--- config.mk ---
export PLATFORM = ihp-sg13g2
export DESIGN_NAME = timebase_ctrl
export DESIGN_NICKNAME = d
export VERILOG_FILES = /design/src/rtl/timebase_ctrl_pkg.sv /design/src/rtl/timebase_ctrl_tick_counter.sv /design/src/rtl/timebase_ctrl.sv
export SDC_FILE = /design/constraint.sdc
export NUM_CORES = 1
export LEC_CHECK = 0
export BUFFER_PORTS_ARGS = -buffer_cell sg13g2_buf_2
export CORE_MARGIN = 20
export CORE_UTILIZATION = 57
export CTS_BUF_LIST = sg13g2_buf_8 sg13g2_buf_16
export CTS_CLUSTER_DIAMETER = 60
export CTS_CLUSTER_SIZE = 8
export DETAILED_ROUTE_END_ITERATION = 16
export PLACE_DENSITY = 0.81
export SETUP_SLACK_MARGIN = 0.4
export SYNTH_ARGS = -nofsm -noshare
export SYNTH_HDL_FRONTEND = slang
export SYNTH_SLANG_ARGS = --single-unit
--- constraint.sdc ---
create_clock -name Clk -period 1.5 [get_ports Clk]
set_clock_uncertainty 0.05 [all_clocks]
set_input_delay 0.15 -clock Clk [delete_from_list [all_inputs] [get_ports Clk]]
set_output_delay 0.15 -clock Clk [all_outputs]
set_load 0.03 [all_outputs]
--- src/rtl/timebase_ctrl_pkg.sv ---
// rtl/timebase_ctrl_pkg.sv - shared state encodings and defaults for the timebase controller
package timebase_ctrl_pkg;

    localparam int DEF_CNT_W         = 25;
    localparam int DEFAULT_DIV_100HZ = 249_999;

    typedef enum logic {
        ST_IDLE = 1'b0,
        ST_RUN  = 1'b1
    } tb_state_t;

endpackage

--- src/rtl/timebase_ctrl_tick_counter.sv ---
// rtl/timebase_ctrl_tick_counter.sv - divide counter with terminal-count flag
module tick_counter #(
    parameter int CNT_W = 25
) (
    input  logic             i_clk,
    input  logic             i_rst_n,
    input  logic             i_clr,
    input  logic             i_en,
    input  logic [CNT_W-1:0] i_div,
    output logic [CNT_W-1:0] o_count,
    output logic             o_tc
);

    localparam logic [CNT_W-1:0] ONE = {{(CNT_W-1){1'b0}}, 1'b1};

    logic [CNT_W-1:0] r_count;
    logic             w_tc;

    assign w_tc    = i_en && (r_count == i_div);
    assign o_tc    = w_tc;
    assign o_count = r_count;

    // Wrap on tc also covers div = all-ones: no overflow state exists.
    always_ff @(posedge i_clk or negedge i_rst_n) begin
        if (!i_rst_n) begin
            r_count <= '0;
        end else if (i_clr) begin
            r_count <= '0;
        end else if (i_en) begin
            if (w_tc) begin
                r_count <= '0;
            end else begin
                r_count <= r_count + ONE;
            end
        end
    end

endmodule

--- src/rtl/timebase_ctrl.sv ---
// rtl/timebase_ctrl.sv - run-time timebase: programmable tick, square wave, one-shot/periodic
module timebase_ctrl
    import timebase_ctrl_pkg::*;
#(
    parameter int CNT_W       = DEF_CNT_W,
    parameter int DEFAULT_DIV = DEFAULT_DIV_100HZ
) (
    input  logic             Clk,
    input  logic             Reset_n,
    input  logic             Cfg_valid,
    output logic             Cfg_ready,
    input  logic [CNT_W-1:0] Cfg_div,
    input  logic             Cfg_oneshot,
    input  logic             Start,
    input  logic             Stop,
    output logic             Tick,
    output logic             Sq_out,
    output logic             Busy,
    output logic             Done
);

    localparam logic [CNT_W-1:0] RST_DIV = CNT_W'(DEFAULT_DIV);

    tb_state_t        r_state;
    tb_state_t        w_next_state;
    logic [CNT_W-1:0] r_div;
    logic             r_oneshot;
    logic             r_tick;
    logic             r_sq;
    logic             r_busy;
    logic             r_done;

    logic             w_idle;
    logic             w_run;
    logic             w_clr;
    logic             w_en;
    logic             w_tc;
    logic [CNT_W-1:0] w_count;
    logic             w_unused;

    assign w_idle   = (r_state == ST_IDLE);
    assign w_run    = (r_state == ST_RUN);
    // Stop suppresses the terminal count so it wins over a coincident Tick/Done.
    assign w_clr    = w_idle || Stop;
    assign w_en     = w_run && !Stop;
    assign w_unused = ^w_count;

    tick_counter #(
        .CNT_W (CNT_W)
    ) u_tick_counter (
        .i_clk   (Clk),
        .i_rst_n (Reset_n),
        .i_clr   (w_clr),
        .i_en    (w_en),
        .i_div   (r_div),
        .o_count (w_count),
        .o_tc    (w_tc)
    );

    always_ff @(posedge Clk or negedge Reset_n) begin
        if (!Reset_n) begin
            r_state <= ST_IDLE;
        end else begin
            r_state <= w_next_state;
        end
    end

    always_comb begin
        w_next_state = r_state;
        case (r_state)
            ST_IDLE: begin
                if (Start && !Stop) begin
                    w_next_state = ST_RUN;
                end
            end
            ST_RUN: begin
                if (Stop) begin
                    w_next_state = ST_IDLE;
                end else if (w_tc && r_oneshot) begin
                    w_next_state = ST_IDLE;
                end
            end
            default: w_next_state = ST_IDLE;
        endcase
    end

    // Config loads in IDLE even on the Start edge, so it governs the run it starts.
    always_ff @(posedge Clk or negedge Reset_n) begin
        if (!Reset_n) begin
            r_div     <= RST_DIV;
            r_oneshot <= 1'b0;
        end else if (w_idle && Cfg_valid) begin
            r_div     <= Cfg_div;
            r_oneshot <= Cfg_oneshot;
        end
    end

    always_ff @(posedge Clk or negedge Reset_n) begin
        if (!Reset_n) begin
            r_tick <= 1'b0;
            r_sq   <= 1'b0;
            r_busy <= 1'b0;
            r_done <= 1'b0;
        end else begin
            r_tick <= w_tc;
            r_done <= w_tc && r_oneshot;
            r_busy <= (w_next_state == ST_RUN);
            if (w_run && Stop) begin
                r_sq <= 1'b0;
            end else if (w_tc) begin
                r_sq <= ~r_sq;
            end
        end
    end

    assign Cfg_ready = w_idle;
    assign Tick      = r_tick;
    assign Sq_out    = r_sq;
    assign Busy      = r_busy;
    assign Done      = r_done;

endmodule

--- ihp-sg13g2_excerpts/config.mk ---
# Some lines of ihp-sg13g2/config.mk
# The design's config.mk overrides what is set with ?=.
export DONT_USE_CELLS += \
sg13g2_lgcp_1 \
sg13g2_sighold \
sg13g2_slgcp_1 \
sg13g2_dfrbp_2
export IO_PLACER_V ?= Metal2
export IO_PLACER_H ?= Metal3
export MIN_ROUTING_LAYER    ?= Metal2
export MAX_ROUTING_LAYER    ?= Metal5
--- ihp-sg13g2_excerpts/tech.lef ---
# Some lines of ihp-sg13g2/lef/sg13g2_tech.lef
LAYER Metal1
  TYPE ROUTING ;
  DIRECTION HORIZONTAL ;
  PITCH 0.42 ;
  WIDTH 0.16 ;
END Metal1
LAYER Metal2
  TYPE ROUTING ;
  DIRECTION VERTICAL ;
  PITCH 0.48 ;
  WIDTH 0.20 ;
END Metal2
LAYER Metal3
  TYPE ROUTING ;
  DIRECTION HORIZONTAL ;
  PITCH 0.42 ;
  WIDTH 0.20 ;
END Metal3
LAYER Metal4
  TYPE ROUTING ;
  DIRECTION VERTICAL ;
  PITCH 0.48 ;
  WIDTH 0.20 ;
END Metal4
LAYER Metal5
  TYPE ROUTING ;
  DIRECTION HORIZONTAL ;
  PITCH 0.42 ;
  WIDTH 0.20 ;
END Metal5
# Some lines of ihp-sg13g2/lef/sg13g2_stdcell.lef
SITE CoreSite
  CLASS CORE ;
  SIZE 0.48 BY 3.78 ;
END CoreSite
--- ihp-sg13g2_excerpts/setRC.tcl ---
# Some lines of ihp-sg13g2/setRC.tcl
# Resistance in kohm and capacitance in pF, per um of wire. Final timing uses extracted values instead.
set_layer_rc -layer Metal2 -resistance 2.53519E-03 -capacitance 1.69121E-04
set_layer_rc -layer Metal3 -resistance 1.54329E-03 -capacitance 1.82832E-04
set_layer_rc -layer Metal4 -resistance 6.31424E-04 -capacitance 1.66454E-04
set_layer_rc -layer Metal5 -resistance 6.84051E-04 -capacitance 8.57431E-05
set_wire_rc -signal -resistance 2.07259E-03 -capacitance 1.73072E-04
set_wire_rc -clock -resistance 2.48603E-03 -capacitance 1.44812E-04
--- ihp-sg13g2_excerpts/cells.lib ---
/* Excerpt of the cell library that the flow read, with its values unchanged. Cells: for some kinds
   of gate, the type with the most instances after synthesis of the first run. Some cells of the
   worst setup path after synthesis of the first run are included. Delay tables are given for some
   arcs of that path, cut to the rows and columns near its slews and loads. The other tables are
   samples, cut to their first index points. Everything else is left out. */
/* ihp-sg13g2/lib/sg13g2_stdcell_typ_1p20V_25C.lib */
library (sg13g2_stdcell_typ_1p20V_25C) {
  delay_model : table_lookup;
  capacitive_load_unit (1,pf);
  leakage_power_unit : "1pW";
  time_unit : "1ns";
  voltage_unit : "1V";
  nom_temperature : 25;
  nom_voltage : 1.2;
  operating_conditions (sg13g2_stdcell_typ_1p20V_25C) {
    process : 1;
    temperature : 25;
    voltage : 1.2;
  }
  power_lut_template (POWER_7x7ds1) {
    variable_1 : input_transition_time;
    variable_2 : total_output_net_capacitance;
  }
  lu_table_template (TIMING_DELAY_7x7ds1) {
    variable_1 : input_net_transition;
    variable_2 : total_output_net_capacitance;
  }
  power_lut_template (passive_POWER_7x1ds1) {
    variable_1 : input_transition_time;
  }
  cell (sg13g2_a21oi_1) {
    area : 9.072;
    pin (Y) {
      direction : "output";
      function : "!((A1*A2)+B1)";
      timing () {
        related_pin : "A2";
        timing_sense : negative_unate;
        timing_type : combinational;
        cell_rise (TIMING_DELAY_7x7ds1) {
          index_1 ("0.0186, 0.0966");
          index_2 ("0.001, 0.0234");
          values ( \
            "0.0549455, 0.186451", \
            "0.0831245, 0.219637" \
          );
        }
      }
    }
    pin (A1) {
      direction : "input";
      capacitance : 0.00301392;
    }
    pin (A2) {
      direction : "input";
      capacitance : 0.00304949;
    }
    pin (B1) {
      direction : "input";
      capacitance : 0.00287829;
    }
  }
  cell (sg13g2_dfrbpq_1) {
    area : 48.9888;
    cell_leakage_power : 510.516;
    pin (Q) {
      direction : "output";
      function : "IQ";
      timing () {
        related_pin : "CLK";
        timing_sense : non_unate;
        timing_type : rising_edge;
        cell_rise (TIMING_DELAY_7x7ds1) {
          index_1 ("0.0186, 0.0966");
          index_2 ("0.001, 0.0234, 0.039");
          values ( \
            "0.156312, 0.221556, 0.264872", \
            "0.193883, 0.259702, 0.303134" \
          );
        }
      }
    }
    pin (CLK) {
      direction : "input";
      capacitance : 0.00276968;
      internal_power () {
        rise_power (passive_POWER_7x1ds1) {
          index_1 ("0.0186, 0.0966");
          values ( \
            "0.0110468, 0.0106605" \
          );
        }
      }
    }
    pin (D) {
      direction : "input";
      capacitance : 0.00141962;
    }
    pin (RESET_B) {
      direction : "input";
      capacitance : 0.00508666;
    }
    ff (IQ,IQN) {
      clear : "RESET_B'";
      clocked_on : "CLK";
      next_state : "D";
    }
  }
  cell (sg13g2_mux2_1) {
    area : 18.144;
    cell_leakage_power : 246.339;
    pin (X) {
      direction : "output";
      function : "(!S*A0)+(S*A1)";
    }
    pin (A0) {
      direction : "input";
      capacitance : 0.00278055;
    }
    pin (A1) {
      direction : "input";
      capacitance : 0.00288461;
    }
    pin (S) {
      direction : "input";
      capacitance : 0.00505031;
    }
  }
  cell (sg13g2_nand2_1) {
    area : 7.2576;
    cell_leakage_power : 81.2456;
    pin (Y) {
      direction : "output";
      function : "!(A*B)";
    }
    pin (A) {
      direction : "input";
      capacitance : 0.00288593;
    }
    pin (B) {
      direction : "input";
      capacitance : 0.00297812;
    }
  }
  cell (sg13g2_nand3_1) {
    area : 9.072;
    pin (Y) {
      direction : "output";
      function : "!(A*B*C)";
      timing () {
        related_pin : "A";
        timing_sense : negative_unate;
        timing_type : combinational;
        cell_fall (TIMING_DELAY_7x7ds1) {
          index_1 ("0.174, 0.3294, 0.6408");
          index_2 ("0.001, 0.0234");
          values ( \
            "0.0856332, 0.252329", \
            "0.108146, 0.311207", \
            "0.140848, 0.401689" \
          );
        }
      }
    }
    pin (A) {
      direction : "input";
      capacitance : 0.00287977;
    }
    pin (B) {
      direction : "input";
      capacitance : 0.00300949;
    }
    pin (C) {
      direction : "input";
      capacitance : 0.00297917;
    }
  }
  cell (sg13g2_nand4_1) {
    area : 10.8864;
    pin (Y) {
      direction : "output";
      function : "!(A*B*C*D)";
      timing () {
        related_pin : "D";
        timing_sense : negative_unate;
        timing_type : combinational;
        cell_fall (TIMING_DELAY_7x7ds1) {
          index_1 ("0.0966, 0.174");
          index_2 ("0.001, 0.0234, 0.039");
          values ( \
            "0.108794, 0.289985, 0.412895", \
            "0.1265, 0.313436, 0.436884" \
          );
        }
      }
    }
    pin (A) {
      direction : "input";
      capacitance : 0.00287103;
    }
    pin (B) {
      direction : "input";
      capacitance : 0.00301034;
    }
    pin (C) {
      direction : "input";
      capacitance : 0.00302907;
    }
    pin (D) {
      direction : "input";
      capacitance : 0.00299934;
    }
  }
  cell (sg13g2_nor2_1) {
    area : 7.2576;
    cell_leakage_power : 82.9235;
    pin (Y) {
      direction : "output";
      function : "!(A+B)";
    }
    pin (A) {
      direction : "input";
      capacitance : 0.00304068;
    }
    pin (B) {
      direction : "input";
      capacitance : 0.00291906;
    }
  }
  cell (sg13g2_nor4_2) {
    area : 21.7728;
    pin (Y) {
      direction : "output";
      function : "!(A+B+C+D)";
      timing () {
        related_pin : "A";
        timing_sense : negative_unate;
        timing_type : combinational;
        cell_rise (TIMING_DELAY_7x7ds1) {
          index_1 ("0.0186, 0.0966, 0.174");
          index_2 ("0.001, 0.0468");
          values ( \
            "0.111204, 0.386114", \
            "0.13666, 0.41212", \
            "0.153314, 0.431654" \
          );
        }
      }
    }
    pin (A) {
      direction : "input";
      capacitance : 0.00575888;
    }
    pin (B) {
      direction : "input";
      capacitance : 0.00571716;
    }
    pin (C) {
      direction : "input";
      capacitance : 0.00567206;
    }
    pin (D) {
      direction : "input";
      capacitance : 0.00553397;
    }
  }
  cell (sg13g2_or3_1) {
    area : 12.7008;
    pin (X) {
      direction : "output";
      function : "(A+B+C)";
      timing () {
        related_pin : "C";
        timing_sense : positive_unate;
        timing_type : combinational;
        cell_fall (TIMING_DELAY_7x7ds1) {
          index_1 ("0.0966, 0.174");
          index_2 ("0.001, 0.0234, 0.039");
          values ( \
            "0.141305, 0.216676, 0.254781", \
            "0.164365, 0.241043, 0.27962" \
          );
        }
      }
    }
    pin (A) {
      direction : "input";
      capacitance : 0.00259423;
    }
    pin (B) {
      direction : "input";
      capacitance : 0.00252763;
    }
    pin (C) {
      direction : "input";
      capacitance : 0.00240308;
    }
  }
  cell (sg13g2_xor2_1) {
    area : 14.5152;
    cell_leakage_power : 184.817;
    pin (X) {
      direction : "output";
      function : "(A^B)";
      internal_power () {
        related_pin : "B";
        rise_power (POWER_7x7ds1) {
          index_1 ("0.0186, 0.0966, 0.174");
          index_2 ("0.001, 0.0234, 0.039");
          values ( \
            "0.00742155, 0.00698425, 0.00675817", \
            "0.00669373, 0.00663575, 0.00648968", \
            "0.00653117, 0.00655329, 0.00644609" \
          );
        }
      }
    }
    pin (A) {
      direction : "input";
      capacitance : 0.00574527;
    }
    pin (B) {
      direction : "input";
      capacitance : 0.00513561;
    }
  }
}
# ---- Yosys cells after proc, flatten, opt, wreduce, memory -nomap -nowiden
# Cells that the tools add are included.
dict set report op_classes {
  bitwise_logic 2
  add_sub_neg 1
  n_reduce_logical 10
  n_mux 9
  eq_ne 1
}
# cell count
set op_table {}
lappend op_table {{25-bit two-way mux} 3}
lappend op_table {{25-bit by 1-bit adder with 25-bit output, second input constant} 1}
lappend op_table {{25-bit == test} 1}
lappend op_table {{1-bit logical AND} 6}
lappend op_table {{1-bit two-way mux} 5}
lappend op_table {{2-bit nonzero test} 2}
lappend op_table {{1-bit NOT} 2}
lappend op_table {{1-bit case mux with 2 select lines} 1}
lappend op_table {{1-bit logical NOT} 1}
lappend op_table {{1-bit logical OR} 1}
dict set report word_totals {
  output_inout_bits 5
  elab_cells 30
  reg_bits 55
}

# ---- Depth between registers and ports, before layout
# Gate-level depths: netlist of the first run.
dict set report depth {
  word_depth 7
  depth_mapped 7
}

# ---- Cells and area by module
# From an unflattened synthesis of the first run, not the netlist that was laid out.
dict set report unflattened {
  hier_cells 249
  hier_area_um2 5011.4
}
# mod area_per_inst_um2 seq_area_each_um2 cells_each instances
set by_module_without_submodules {}
lappend by_module_without_submodules {tick_counter 2741.6 1224.7 160 1}
lappend by_module_without_submodules {timebase_ctrl 2269.8 1469.7 89 1}

# ---- Least setup slack after synthesis of the first run
# Ideal clock, no wire load.
dict set report synth_timing {
  path_type {flip-flop to flip-flop}
  start {register u_tick_counter.r_count[3], in the netlist u_tick_counter.o_count[3]}
  end {register u_tick_counter.r_count[22], in the netlist u_tick_counter.o_count[22]}
  required_ps 1325
  setup_ps 125
  arrival_ps 1174
  stages_incl_launch_ff 6
  setup_slack_ps 151
  path_buffers 0
  path_cell_list {dfrbpq_1 nand4_1 nor4_2 nand3_1 or3_1 a21oi_1}
}
dict set report synth_between {
  elab_chain_cells 5
  elab_cells_between_ends 6
  cone_classes {add/sub (1); eq/ne (1); mux (3); reduce/logical (1)}
}
# item line_no
set synth_rtl {}
lappend synth_rtl {{from (decl)} timebase_ctrl_tick_counter.sv:16} ;# logic [CNT_W-1:0] r_count;
lappend synth_rtl {{from (signal assigned)} timebase_ctrl_tick_counter.sv:33} ;# r_count <= r_count + ONE;
lappend synth_rtl {{parallel branches: the longest is 2 deep, another holds 25-bit by 1-bit adder with 25-bit output} n/a}
lappend synth_rtl {{25-bit two-way mux *} timebase_ctrl_tick_counter.sv:30} ;# if (w_tc) begin
lappend synth_rtl {{25-bit two-way mux *} timebase_ctrl_tick_counter.sv:29} ;# end else if (i_en) begin
lappend synth_rtl {{25-bit two-way mux *} timebase_ctrl_tick_counter.sv:27} ;# end else if (i_clr) begin
# Mark *: on every way between the ends. The select of a mux whose other input is x is not followed.
# A chain may end at the register's enable or synchronous reset.

# ---- Worst setup path after layout of the first run
dict set report layout_timing {
  start {register u_tick_counter.r_count[1], in the netlist u_tick_counter.o_count[1]}
  end {register r_done, in the netlist Done}
}
dict set report layout_between {
  elab_chain_cells 3
}
# item line_no
set layout_rtl {}
lappend layout_rtl {{25-bit == test} timebase_ctrl_tick_counter.sv:19} ;# assign w_tc = i_en && (r_count == i_div);
lappend layout_rtl {{1-bit logical AND} timebase_ctrl_tick_counter.sv:19}
lappend layout_rtl {{via u_tick_counter.o_tc} timebase_ctrl_tick_counter.sv:11} ;# output logic o_tc
lappend layout_rtl {{1-bit logical AND} timebase_ctrl.sv:106} ;# r_done <= w_tc && r_oneshot;
lappend layout_rtl {{to (signal assigned)} timebase_ctrl.sv:106}
lappend layout_rtl {{to (decl)} timebase_ctrl.sv:31} ;# logic r_done;
# The timed path passes the listed nets, and every way through them passes these cells.

# ---- Use of the excerpt's cells after synthesis of the first run
# cell count total_area_um2
set synth_cell_usage {}
lappend synth_cell_usage {dfrbpq_1 55 2694.4}
lappend synth_cell_usage {nor2_1 34 246.8}
lappend synth_cell_usage {xor2_1 30 435.5}
lappend synth_cell_usage {nand2_1 19 137.9}
lappend synth_cell_usage {mux2_1 17 308.4}
lappend synth_cell_usage {nand4_1 9 98.0}
lappend synth_cell_usage {nand3_1 8 72.6}
lappend synth_cell_usage {a21oi_1 2 18.1}
lappend synth_cell_usage {nor4_2 1 21.8}
lappend synth_cell_usage {or3_1 1 12.7}
lappend synth_cell_usage {{other types (11)} 65 702.2}
lappend synth_cell_usage {total 241 4748.3}

# ---- Worst setup path after synthesis of the first run, arc by arc
# Ideal clock, no wire load.
dict set report synth_path_start {
  path_type {flip-flop to flip-flop}
  launch_clk_at_ns 0.0000
}
# cell arc edges input_slew_ns load_pF arc_delay_ns t_out_ns
set synth_arcs {}
lappend synth_arcs {dfrbpq_1 CLK->Q rise->rise 0.0000 0.0225 0.2099 0.2099}
lappend synth_arcs {nand4_1 D->Y rise->fall 0.0997 0.0115 0.1943 0.4042}
lappend synth_arcs {nor4_2 A->Y fall->rise 0.1666 0.0328 0.3445 0.7486}
lappend synth_arcs {nand3_1 A->Y rise->fall 0.3326 0.0105 0.1950 0.9436}
lappend synth_arcs {or3_1 C->X fall->fall 0.1586 0.0030 0.1666 1.1102}
lappend synth_arcs {a21oi_1 A2->Y fall->rise 0.0367 0.0014 0.0639 1.1741}
dict set report synth_capture {
  arrival_ns 1.1741
  required_ns 1.3253
  setup_slack_ns 0.1512
}

==> results.ini, run 1 <==
[route]
wirelength_mm=10.6
detail-route-antenna-nets=0
drtIter0Drc=195
viasPerCell=6.45
drc=0
detail_route.wl_per_cell_microns=29.1
first_pass_iters=4
num_vias=2353

[global_route]
grt_max_degree=9
grt_overflow=0
first_global_vias=2284
grtUsageTotal=0.0802
grt_pass1_wl_mm=15.3
antenna_found_initial=0

[placed_design]
place_ws_ns=0.0279
hpwlAfterDp_mm=6.29
placed_area_sq_um=5220
port-buffer-count=35
gp_congestion=0.513

[worst_setup_path]
worstPathMaxFanout=5
rr_worst_depth=9
cp.required_ns=1.51
timing.rr.end=Done
r2r_start=u_tick_counter.o_count[1]
cp-start-kind=flop
rrSetupSlack_ns=0.07
endpoint_kind=flop
worstSetupPathType=reg2reg
worstPathArrival_ns=1.43

[yosys]
synth_top_area_share=0.567
synth_fp_nets=272
synth_seq_cells=55
yosysMostFrequentCell=dfrbpq_1
synth.area.top_cells=dfrbpq_1 (57%), xor2_1 (9.2%), mux2_1 (6.5%), xnor2_1 (5.5%), nor2_1 (5.2%)
avgSynthCellArea_sq_um=19.7
yosysUniqueCellTypes=21
synth_flop_cell=dfrbpq_1
synthCells=241
yosysTopAreaCell=dfrbpq_1
ys_seq_area_frac=0.567
synthTopCellsByCount=dfrbpq_1 (55), nor2_1 (34), xor2_1 (30)
synth_warnings=1
synth_area_sq_um=4750

[clocking]
h-tree-depth=3
cts_tree=built
cts_hold_buf=0
cts-buffers-inserted=9
cts_sinks=55
clkLatencyLatePin_ns=0.18
path_clk_slew_ns=0.03
clockBufferDepth=2
clock-root-buffer=buf_8

[min_path]
hp-start=Cfg_div[0]
min_to=r_div[0]
whs_path_depth=2
hold_class=in2reg

[timing]
rsz0062_at_grt=yes
finalCritPeriodShare=0.951
slew_viol_final=0
post-route-min-period_ns=1.43
fin_setup_tns_ns=0
tightestPinTransition_ns=0.231
finalHoldViolations=0
max-slew-margin-rel=0.908
setup_viol=0
drv_fanout=0
setup_ws_ns=0.0734
max_clock_freq_ghz=0.701

[final_layout]
fin_area_sq_um=6130
syn2layout_area_growth_pct=29.0
fin_util=0.777
nNetsFinal=391
fillers=270
layout-drive-gt1-share=0.307
n_antenna_cell=0

[run_status]
outcome=finished, final reports clean

[floorplanning]
dieArea_sq_um=17200
start_util=0.602
rows=23
num_io_pins=36
n_tap_cell=0
coreArea_sq_um=7890
die_y_microns=131
die_x_microns=131

[pwr]
p_leak_nw=161
power_w=0.00327
powerDensity_nw_per_um2=534
worst_ir_drop_vdd_v=0.00530

[run]
drv_cap=0

[report_power, final]
group	switching, W	internal (W)
clock network	0.000352	0.000456
registers	0.0000512	0.00210
logic	0.000158	0.000152
total	0.000561	0.00271
[flip-flops by register name, indices dropped and copies added, names as in the netlist]
signal	cells
u_tick_counter.o_count	25
Sq_out	1
Done	1
Tick	1
Busy	1
r_div	25
r_oneshot	1
[area by class of cell]
class,count,area [sq um],area share
clock buffer,9,212,0.0346
clock inverter,7,38.1,0.00622
timing repair buffer,115,985,0.161
multi-input combinational,175,2140,0.349
sequential,55,2730,0.446
inverter,4,21.8,0.00355
[per-layer routing]
layer,track usage,wire length [microns]
Metal2,0.217,5430
Metal4,0.000814,773
Metal5,0,38
Metal3,0.116,4370
[cell families (layout without fill, tap and decap cells)]
family / count (synthesis) / count (layout) / share of synthesized area
compound gates: 15 / 15 / 0.0287
flops: 55 / 55 / 0.567
mux: 17 / 17 / 0.0650
buf+inv: 11 / 135 / 0.0153
xor+xnor: 48 / 48 / 0.147
simple gates: 95 / 95 / 0.177
[placed cells by master, fill, tap and decap left out, types with 2 or more instances in the layout]
cell type / n
dfrbpq_1: 33
and3_1: 2
buf_8: 13
nor2_1: 11
and4_1: 2
inv_1: 11
nor2_2: 23
nor4_1: 5
nand4_1: 9
buf_2: 43
nor4_2: 6
xor2_1: 30
xnor2_1: 18
nor2b_1: 3
nand2_1: 19
buf_1: 67
o21ai_1: 13
and2_1: 3
dfrbpq_2: 22
mux2_1: 17
nand3_1: 8
[worst max-delay path by stage]
stage	slack, ns	from	endpoint
2_1_floorplan	0.20	u_tick_counter.o_count[2]	u_tick_counter.o_count[22]
5_1_grt	0.001	u_tick_counter.o_count[3]	u_tick_counter.o_count[20]
3_5_place_dp	0.03	u_tick_counter.o_count[15]	u_tick_counter.o_count[1]
3_3_place_gp	0.05	u_tick_counter.o_count[4]	u_tick_counter.o_count[6]
6_report	0.07	u_tick_counter.o_count[1]	Done
4_1_cts	0.22	u_tick_counter.o_count[4]	u_tick_counter.o_count[21]
[critical path, stage by stage, from the launching register on]
cell and delay [ns]:
dfrbpq_2 0.21, xnor2_1 0.15, nor4_2 0.17, nand4_1 0.18, buf_1 0.12, buf_1 0.08, buf_1 0.08, buf_1 0.09
nor2_2 0.08, and2_1 0.10
[stage by stage]
| stage | hold WS, ns | cells |
|---|---|---|
| 2_1_floorplan | 0.181 | 241 |
| 3_3_place_gp | 0.233 | 294 |
| 3_5_place_dp | 0.237 | 294 |
| 4_1_cts | 0.0510 | 361 |
| 5_1_grt | 0.0372 | 365 |
| 6_report | 0.0599 | 365 |
[timing repair]
item                       4_1_cts  5_1_grt
resized for setup               33       28
setup endpoints to repair       32       32
cloned                           0        0
pin swaps                       34       25
setup buffers                   51        4
hold endpoints to repair         0        0
(Power assumes the default switching activity.)
==> inputs of run 2 (changes only) <==
==> constraint.sdc (replaced) <==
create_clock -name Clk -period 1.5 [get_ports Clk]
set_clock_uncertainty 0.05 [all_clocks]
set_input_delay 0.3 -clock Clk [delete_from_list [all_inputs] [get_ports Clk]]
set_output_delay 0.3 -clock Clk [all_outputs]
set_load 0.03 [all_outputs]
==> run 2 against run 1 <==
Against the previous run:
- clock power about the same
- first-iteration DRC count up 7.7%
- die area unchanged
- global-route usage down 1.1 points
- final area down 3.3%
- utilization down 2.6 points
- final cell count down 6.3%
- via count down 11%
- total power down 1.1%
- non-clock buffer count down 22
- critical path depth down 2
- critical path type unchanged
- largest power group unchanged
- highest routed layer unchanged
==> results.ini, run 2 (synthesis gave the netlist of run 1 again) <==
[clocking]
path_clk_slew_ns=0.03  ; about the same
clock-root-buffer=buf_8
cts_sinks=55  ; unchanged
cts_tree=built
clockBufferDepth=2  ; unchanged
h-tree-depth=3  ; unchanged
cts_hold_buf=0  ; unchanged
cts-buffers-inserted=9  ; unchanged
clkLatencyLatePin_ns=0.18  ; about the same

[timing]
finalHoldViolations=0  ; unchanged
post-route-min-period_ns=1.34  ; -0.0860 ns
setup_viol=0  ; unchanged
fin_setup_tns_ns=0  ; unchanged
max-slew-margin-rel=0.904  ; -0.00447
drv_fanout=0  ; unchanged
finalCritPeriodShare=0.894  ; -0.0573
max_clock_freq_ghz=0.746  ; +6.4%
rsz0062_at_grt=yes
slew_viol_final=0  ; unchanged
tightestPinTransition_ns=0.242  ; +0.0112 ns

[route]
wirelength_mm=9.05  ; -15%
num_vias=2098  ; -11%
dr_wl_metal4_microns=578  ; -25%
detail_route.wl_per_cell_microns=26.5  ; -9.0%
first_pass_iters=6  ; +2
drc=0  ; unchanged
viasPerCell=6.13  ; -4.8%
dr_wl_metal3_mm=3.98  ; -8.7%
detail-route-antenna-nets=0  ; unchanged
routedLengthmetal2_mm=4.48  ; -17%
drtIter0Drc=210  ; +7.7%

[placed_design]
hpwlAfterDp_mm=6.24  ; -0.70%
placed_area_sq_um=5230  ; +0.31%
port-buffer-count=35  ; unchanged
gp_congestion=0.521  ; +1.6%
dp.cells=293  ; -0.34%

[worst_setup_path]
cp_cell_sequence=nand4_1 > nor4_2 > buf_2 > nand3_1 > buf_1 > xor2_1 > nor2_1
cp_top_family=simple AND/OR/NAND/NOR gates
cp.required_ns=1.50  ; about the same
endpoint_kind=flop
worstPathMaxFanout=4  ; -1
slowest_delay_ns=0.23  ; +0.02 ns
cp-start-kind=flop
cp_num_buf_inv=2  ; -2
worstSetupPathType=reg2reg
slowest_stage=nand4_1
worstPathArrival_ns=1.34  ; -0.09 ns

[global_route]
first_global_vias=2111  ; -7.6%
antenna_found_initial=0  ; unchanged
use_metal2=0.163  ; -0.0540
grt_util_metal4=0.00570  ; +0.00488
grt_overflow=0  ; unchanged
grt_pass1_wl_mm=13.3  ; -13%
grtUsagemetal3=0.114  ; -0.00204
grt_max_degree=9  ; unchanged
busiest_layer=Metal2
grtUsageTotal=0.0691  ; -0.0112

[final_layout]
fin_util=0.751  ; -0.0258
nNetsFinal=369  ; -5.6%
seq_area_sq_um=2730  ; -0.27%
syn2layout_area_growth_pct=24.8
fillers=308  ; +14%
fin_area_sq_um=5920  ; -3.3%
layout-drive-gt1-share=0.298  ; -0.00860
final_cell_mix=buf_1 (49), buf_2 (40), dfrbpq_1 (37)
multiInputGateArea_sq_um=2130  ; -0.42%
n_antenna_cell=0  ; unchanged
instances_no_fill=342  ; -6.3%
final_common_cell=buf_1

[pwr]
pwr-share-clk=0.251  ; +0.004
p_int_w=0.00269  ; -0.83%
p_leak_nw=166  ; +2.7%
power_w=0.00323  ; -1.1%
netSwitchingFraction=0.169  ; -0.00270
switching_power_w=0.000546  ; -2.7%
p_comb_frac=0.086  ; -0.009
seqPwrFrac=0.664  ; +0.006
powerDensity_nw_per_um2=546  ; +2.2%
worst_ir_drop_vdd_v=0.00509  ; -3.9%

[floorplanning]
coreArea_sq_um=7890  ; unchanged
start_util=0.602  ; unchanged
dieArea_sq_um=17200  ; unchanged
rows=23  ; unchanged
num_io_pins=36  ; unchanged
die_y_microns=131  ; unchanged
n_tap_cell=0  ; unchanged
die_x_microns=131  ; unchanged

[run_status]
outcome=finished, final reports clean

[run]
drv_cap=0  ; unchanged

[min_path]
hold_class=in2reg

[run 2: power by group through the flow]
stage | sequential (W) | clock, W | combinational [W]
after detailed placement | 0.00216 | 0 | 0.000231
after global routing | 0.00215 | 0.000867 | 0.000296
after floorplan | 0.00215 | 0 | 0.000140
after global placement | 0.00216 | 0 | 0.000225
after CTS | 0.00214 | 0.000811 | 0.000253
final | 0.00215 | 0.000810 | 0.000276
[run 2: what timing repair did]
| action | CTS | global route |
|---|---|---|
| endpoints found under the setup margin | 29 | 29 |
| pin swaps | 22 | 38 |
| setup buffers | 20 | 14 |
| resized for setup | 22 | 25 |
[run 2: per-layer routing]
metal,up-vias,share of wire
Metal1,1060,-
Metal2,948,0.50
Metal3,88,0.44
Metal4,2,0.064
Metal5,-,0.00022
[run 2: final timing paths]
check	from	end	slack [ns]	cells after the start
max	u_tick_counter.o_count[4]	u_tick_counter.o_count[20]	0.16	7
min	Cfg_div[14]	r_div[14]	0.21	2
max reg2reg	u_tick_counter.o_count[4]	u_tick_counter.o_count[20]	0.16	7
min reg2reg	r_div[12]	r_div[12]	0.24	2
max in group asynchronous	Reset_n	u_tick_counter.o_count[4]	0.65	3
min in group asynchronous	Reset_n	u_tick_counter.o_count[23]	0.31	1
[run 2: through the flow]
stage / setup slack (ns) / hold slack, ns
2_1_floorplan: 0.202 / 0.207
3_3_place_gp: 0.138 / 0.220
3_5_place_dp: 0.133 / 0.232
4_1_cts: 0.265 / 0.203
5_1_grt: 0.0693 / 0.197
6_report: 0.159 / 0.213
[run 2: layout make-up]
class	count	area share
clock inverters	6	0.00551
repair buffers	93	0.136
inverters	4	0.00368
multi-input cells	175	0.359
flip-flops and latches	55	0.460
clock buffers	9	0.0358
==> inputs of run 3 (changes only) <==
- CORE_UTILIZATION: 57 -> 58
- PLACE_DENSITY: 0.81 -> 0.82
- SYNTH_HIERARCHICAL: default -> 1
==> run 3 against run 2 <==
Against the previous run:
- critical path depth unchanged
- critical path type unchanged
- non-clock buffer count down 3
- largest power group unchanged
- worst setup slack better by 0.030 ns
- worst hold slack better by 0.0061 ns
- die area up 2.6%
- maximum frequency up 2.3%
- sequential share of layout area down 1.8 points
- final area up 4.2%
- sequential cell count unchanged
- area after synthesis up 5.5%
- final cell count up 1.8%
- clock power up 1%
==> results.ini, run 3 <==
[pwr]
powerDensity_nw_per_um2=526  ; -3.6%
p_comb_frac=0.088  ; +0.002
seqPwrFrac=0.660  ; -0.004
p_leak_nw=168  ; +1.6%
netSwitchingFraction=0.161  ; -0.00759
power_w=0.00325  ; +0.40%
worst_ir_drop_vdd_v=0.00435  ; -15%
switching_power_w=0.000523  ; -4.1%
p_int_w=0.00272  ; +1.3%
pwr-share-clk=0.252  ; about the same

[timing]
slew_viol_final=0  ; unchanged
finalCritPeriodShare=0.874  ; -0.0199
drv_fanout=0  ; unchanged
fin_setup_tns_ns=0  ; unchanged
max_clock_freq_ghz=0.763  ; +2.3%
timing.hold.ws_ns=0.219  ; +0.00615 ns
post-route-min-period_ns=1.31  ; -0.0299 ns
rsz0062_at_grt=yes
max-slew-margin-rel=0.915  ; +0.0114
tightestPinTransition_ns=0.213  ; -0.0286 ns
finalHoldViolations=0  ; unchanged
setup_viol=0  ; unchanged

[yosys]
yosysMostFrequentCell=dfrbpq_1
synth_seq_cells=55  ; unchanged
synth_warnings=4  ; +3
synth_top_area_share=0.538  ; -0.0298
yosysUniqueCellTypes=26  ; +24%
synth_area_sq_um=5010  ; +5.5%
synth_flop_cell=dfrbpq_1
synth_fp_nets=280  ; +2.9%
synthCells=249  ; +3.3%
yosysTopAreaCell=dfrbpq_1
synth.area.top_cells=dfrbpq_1 (54%), xor2_1 (13%), mux2_1 (7.2%), nor2_1 (4.2%), inv_1 (2.7%)
ys_seq_area_frac=0.538  ; -0.0298
avgSynthCellArea_sq_um=20.1  ; +2.1%
synthTopCellsByCount=dfrbpq_1 (55), xor2_1 (44), nor2_1 (29)

[route]
num_vias=2020  ; -3.7%
first_pass_iters=4  ; -2
detail-route-antenna-nets=0  ; unchanged
drc=0  ; unchanged
dr_wl_metal3_mm=3.53  ; -11%
detail_route.wl_per_cell_microns=24.9  ; -6.0%
wirelength_mm=8.65  ; -4.3%
routedLengthmetal2_mm=4.68  ; +4.3%
dr_wl_metal4_microns=451  ; -22%
viasPerCell=5.80  ; -5.4%
drtIter0Drc=109  ; -48%

[global_route]
antenna_found_initial=0  ; unchanged
grt_pass1_wl_mm=13.1  ; -1.5%
grtUsageTotal=0.0674  ; -0.00166
first_global_vias=2090  ; -0.99%
grt_overflow=0  ; unchanged
grt_max_degree=9  ; unchanged

[floorplanning]
dieArea_sq_um=17700  ; +2.6%
rows=23  ; unchanged
coreArea_sq_um=8050  ; +2.1%
die_y_microns=133  ; +1.3%
die_x_microns=133  ; +1.3%
n_tap_cell=0  ; unchanged
start_util=0.622  ; +0.0202
num_io_pins=36  ; unchanged

[placed_design]
dp.cells=305  ; +4.1%
hpwlAfterDp_mm=6.04  ; -3.2%
gp_congestion=0.484  ; -7.1%
port-buffer-count=35  ; unchanged

[worst_setup_path]
endpoint_kind=flop
worstPathArrival_ns=1.32  ; -0.02 ns
worstPathMaxFanout=4  ; unchanged
worstSetupPathType=reg2reg
cp.required_ns=1.51  ; about the same
cp-start-kind=flop

[final_layout]
n_antenna_cell=0  ; unchanged
instances_no_fill=348  ; +1.8%
final_cell_mix=xor2_1 (44), buf_2 (40), buf_1 (39)
layout-drive-gt1-share=0.353  ; +0.0552
fin_util=0.766  ; +0.0151
final_common_cell=xor2_1
nNetsFinal=374  ; +1.4%
syn2layout_area_growth_pct=23.1

[clocking]
cts_tree=built
clkLatencyLatePin_ns=0.18  ; about the same
clockBufferDepth=2  ; unchanged
cts-buffers-inserted=9  ; unchanged
clock-root-buffer=buf_8
cts_sinks=55  ; unchanged
h-tree-depth=3  ; unchanged
cts_hold_buf=0  ; unchanged
path_clk_slew_ns=0.03  ; about the same

[run]
drv_cap=0  ; unchanged

[run_status]
outcome=finished, final reports clean

[min_path]
hold_class=in2reg

[run 3: changes by cell type after synthesis, sizes merged, moves of 4 or more]
cell   delta
inv      +21
xor2     +14
xnor2    -12
nand2    -11
o21ai    -11
mux2      +9
nor4      -4
[run 3: worst paths after layout]
path / slack, ns / endpoint / startpoint / cells past startpoint
min in group asynchronous: 0.30 / r_div[21] / Reset_n / 1
max in group asynchronous: 0.69 / r_div[20] / Reset_n / 3
worst min register to register: 0.24 / Done / r_oneshot / 1
worst max register to register: 0.19 / u_tick_counter/o_count[18] / u_tick_counter/o_count[14] / 7
worst min-delay path: 0.22 / Busy / Stop / 2
worst max-delay path: 0.19 / u_tick_counter/o_count[18] / u_tick_counter/o_count[14] / 7
[run 3: routing by layer]
layer	global-route usage	share of wire	vias up
Metal2	0.179	0.54	894
Metal5	0	0	-
Metal3	0.0993	0.41	70
Metal1	-	-	1056
Metal4	0.00214	0.052	0
[run 3: power groups by stage]
stage	Clock, W	Combinational (W)	Sequential, W
floorplan	0	0.000176	0.00214
global placement	0	0.000242	0.00215
detailed placement	0	0.000247	0.00215
CTS	0.000822	0.000273	0.00214
global route	0.000877	0.000309	0.00215
finish	0.000818	0.000287	0.00214
[run 3: kinds of logic after synthesis]
logic type | Yosys count | share of synthesized area
buf+inv | 32 | 0.0630
simple gates | 82 | 0.151
xor+xnor | 50 | 0.145
flops | 55 | 0.538
compound gates | 4 | 0.00724
mux | 26 | 0.0963
[run 3: final cells by class]
| class | instances | area (sq um) |
|---|---|---|
| Sequential cell | 55 | 2730 |
| Multi-Input combinational cell | 162 | 2140 |
| Fill cell | 300 | 1880 |
| Timing Repair Buffer | 90 | 900 |
| Clock buffer | 9 | 212 |
| Clock inverter | 7 | 38.1 |
| Inverter | 25 | 149 |
[run 3: what timing repair did]
item                                    4_1_cts  5_1_grt
pin swaps                                    26       11
setup buffers                                19        8
gates resized for setup                      40       18
endpoints found under the setup margin       29       37
[run 3: critical path, stage by stage, from the launching register on]
cell	delay, ns
dfrbpq_1	0.23
xor2_1	0.14
nor4_2	0.13
nand3_1	0.17
o21ai_1	0.18
buf_4	0.17
buf_2	0.09
nor2_2	0.03
[run 3: metrics by stage]
step	setup slack, ns	instance area (sq um)
6_report	0.189	6170
2_1_floorplan	0.271	5040
3_5_place_dp	0.0335	5460
3_3_place_gp	0.0764	5460
5_1_grt	0.106	6170
4_1_cts	0.254	6020
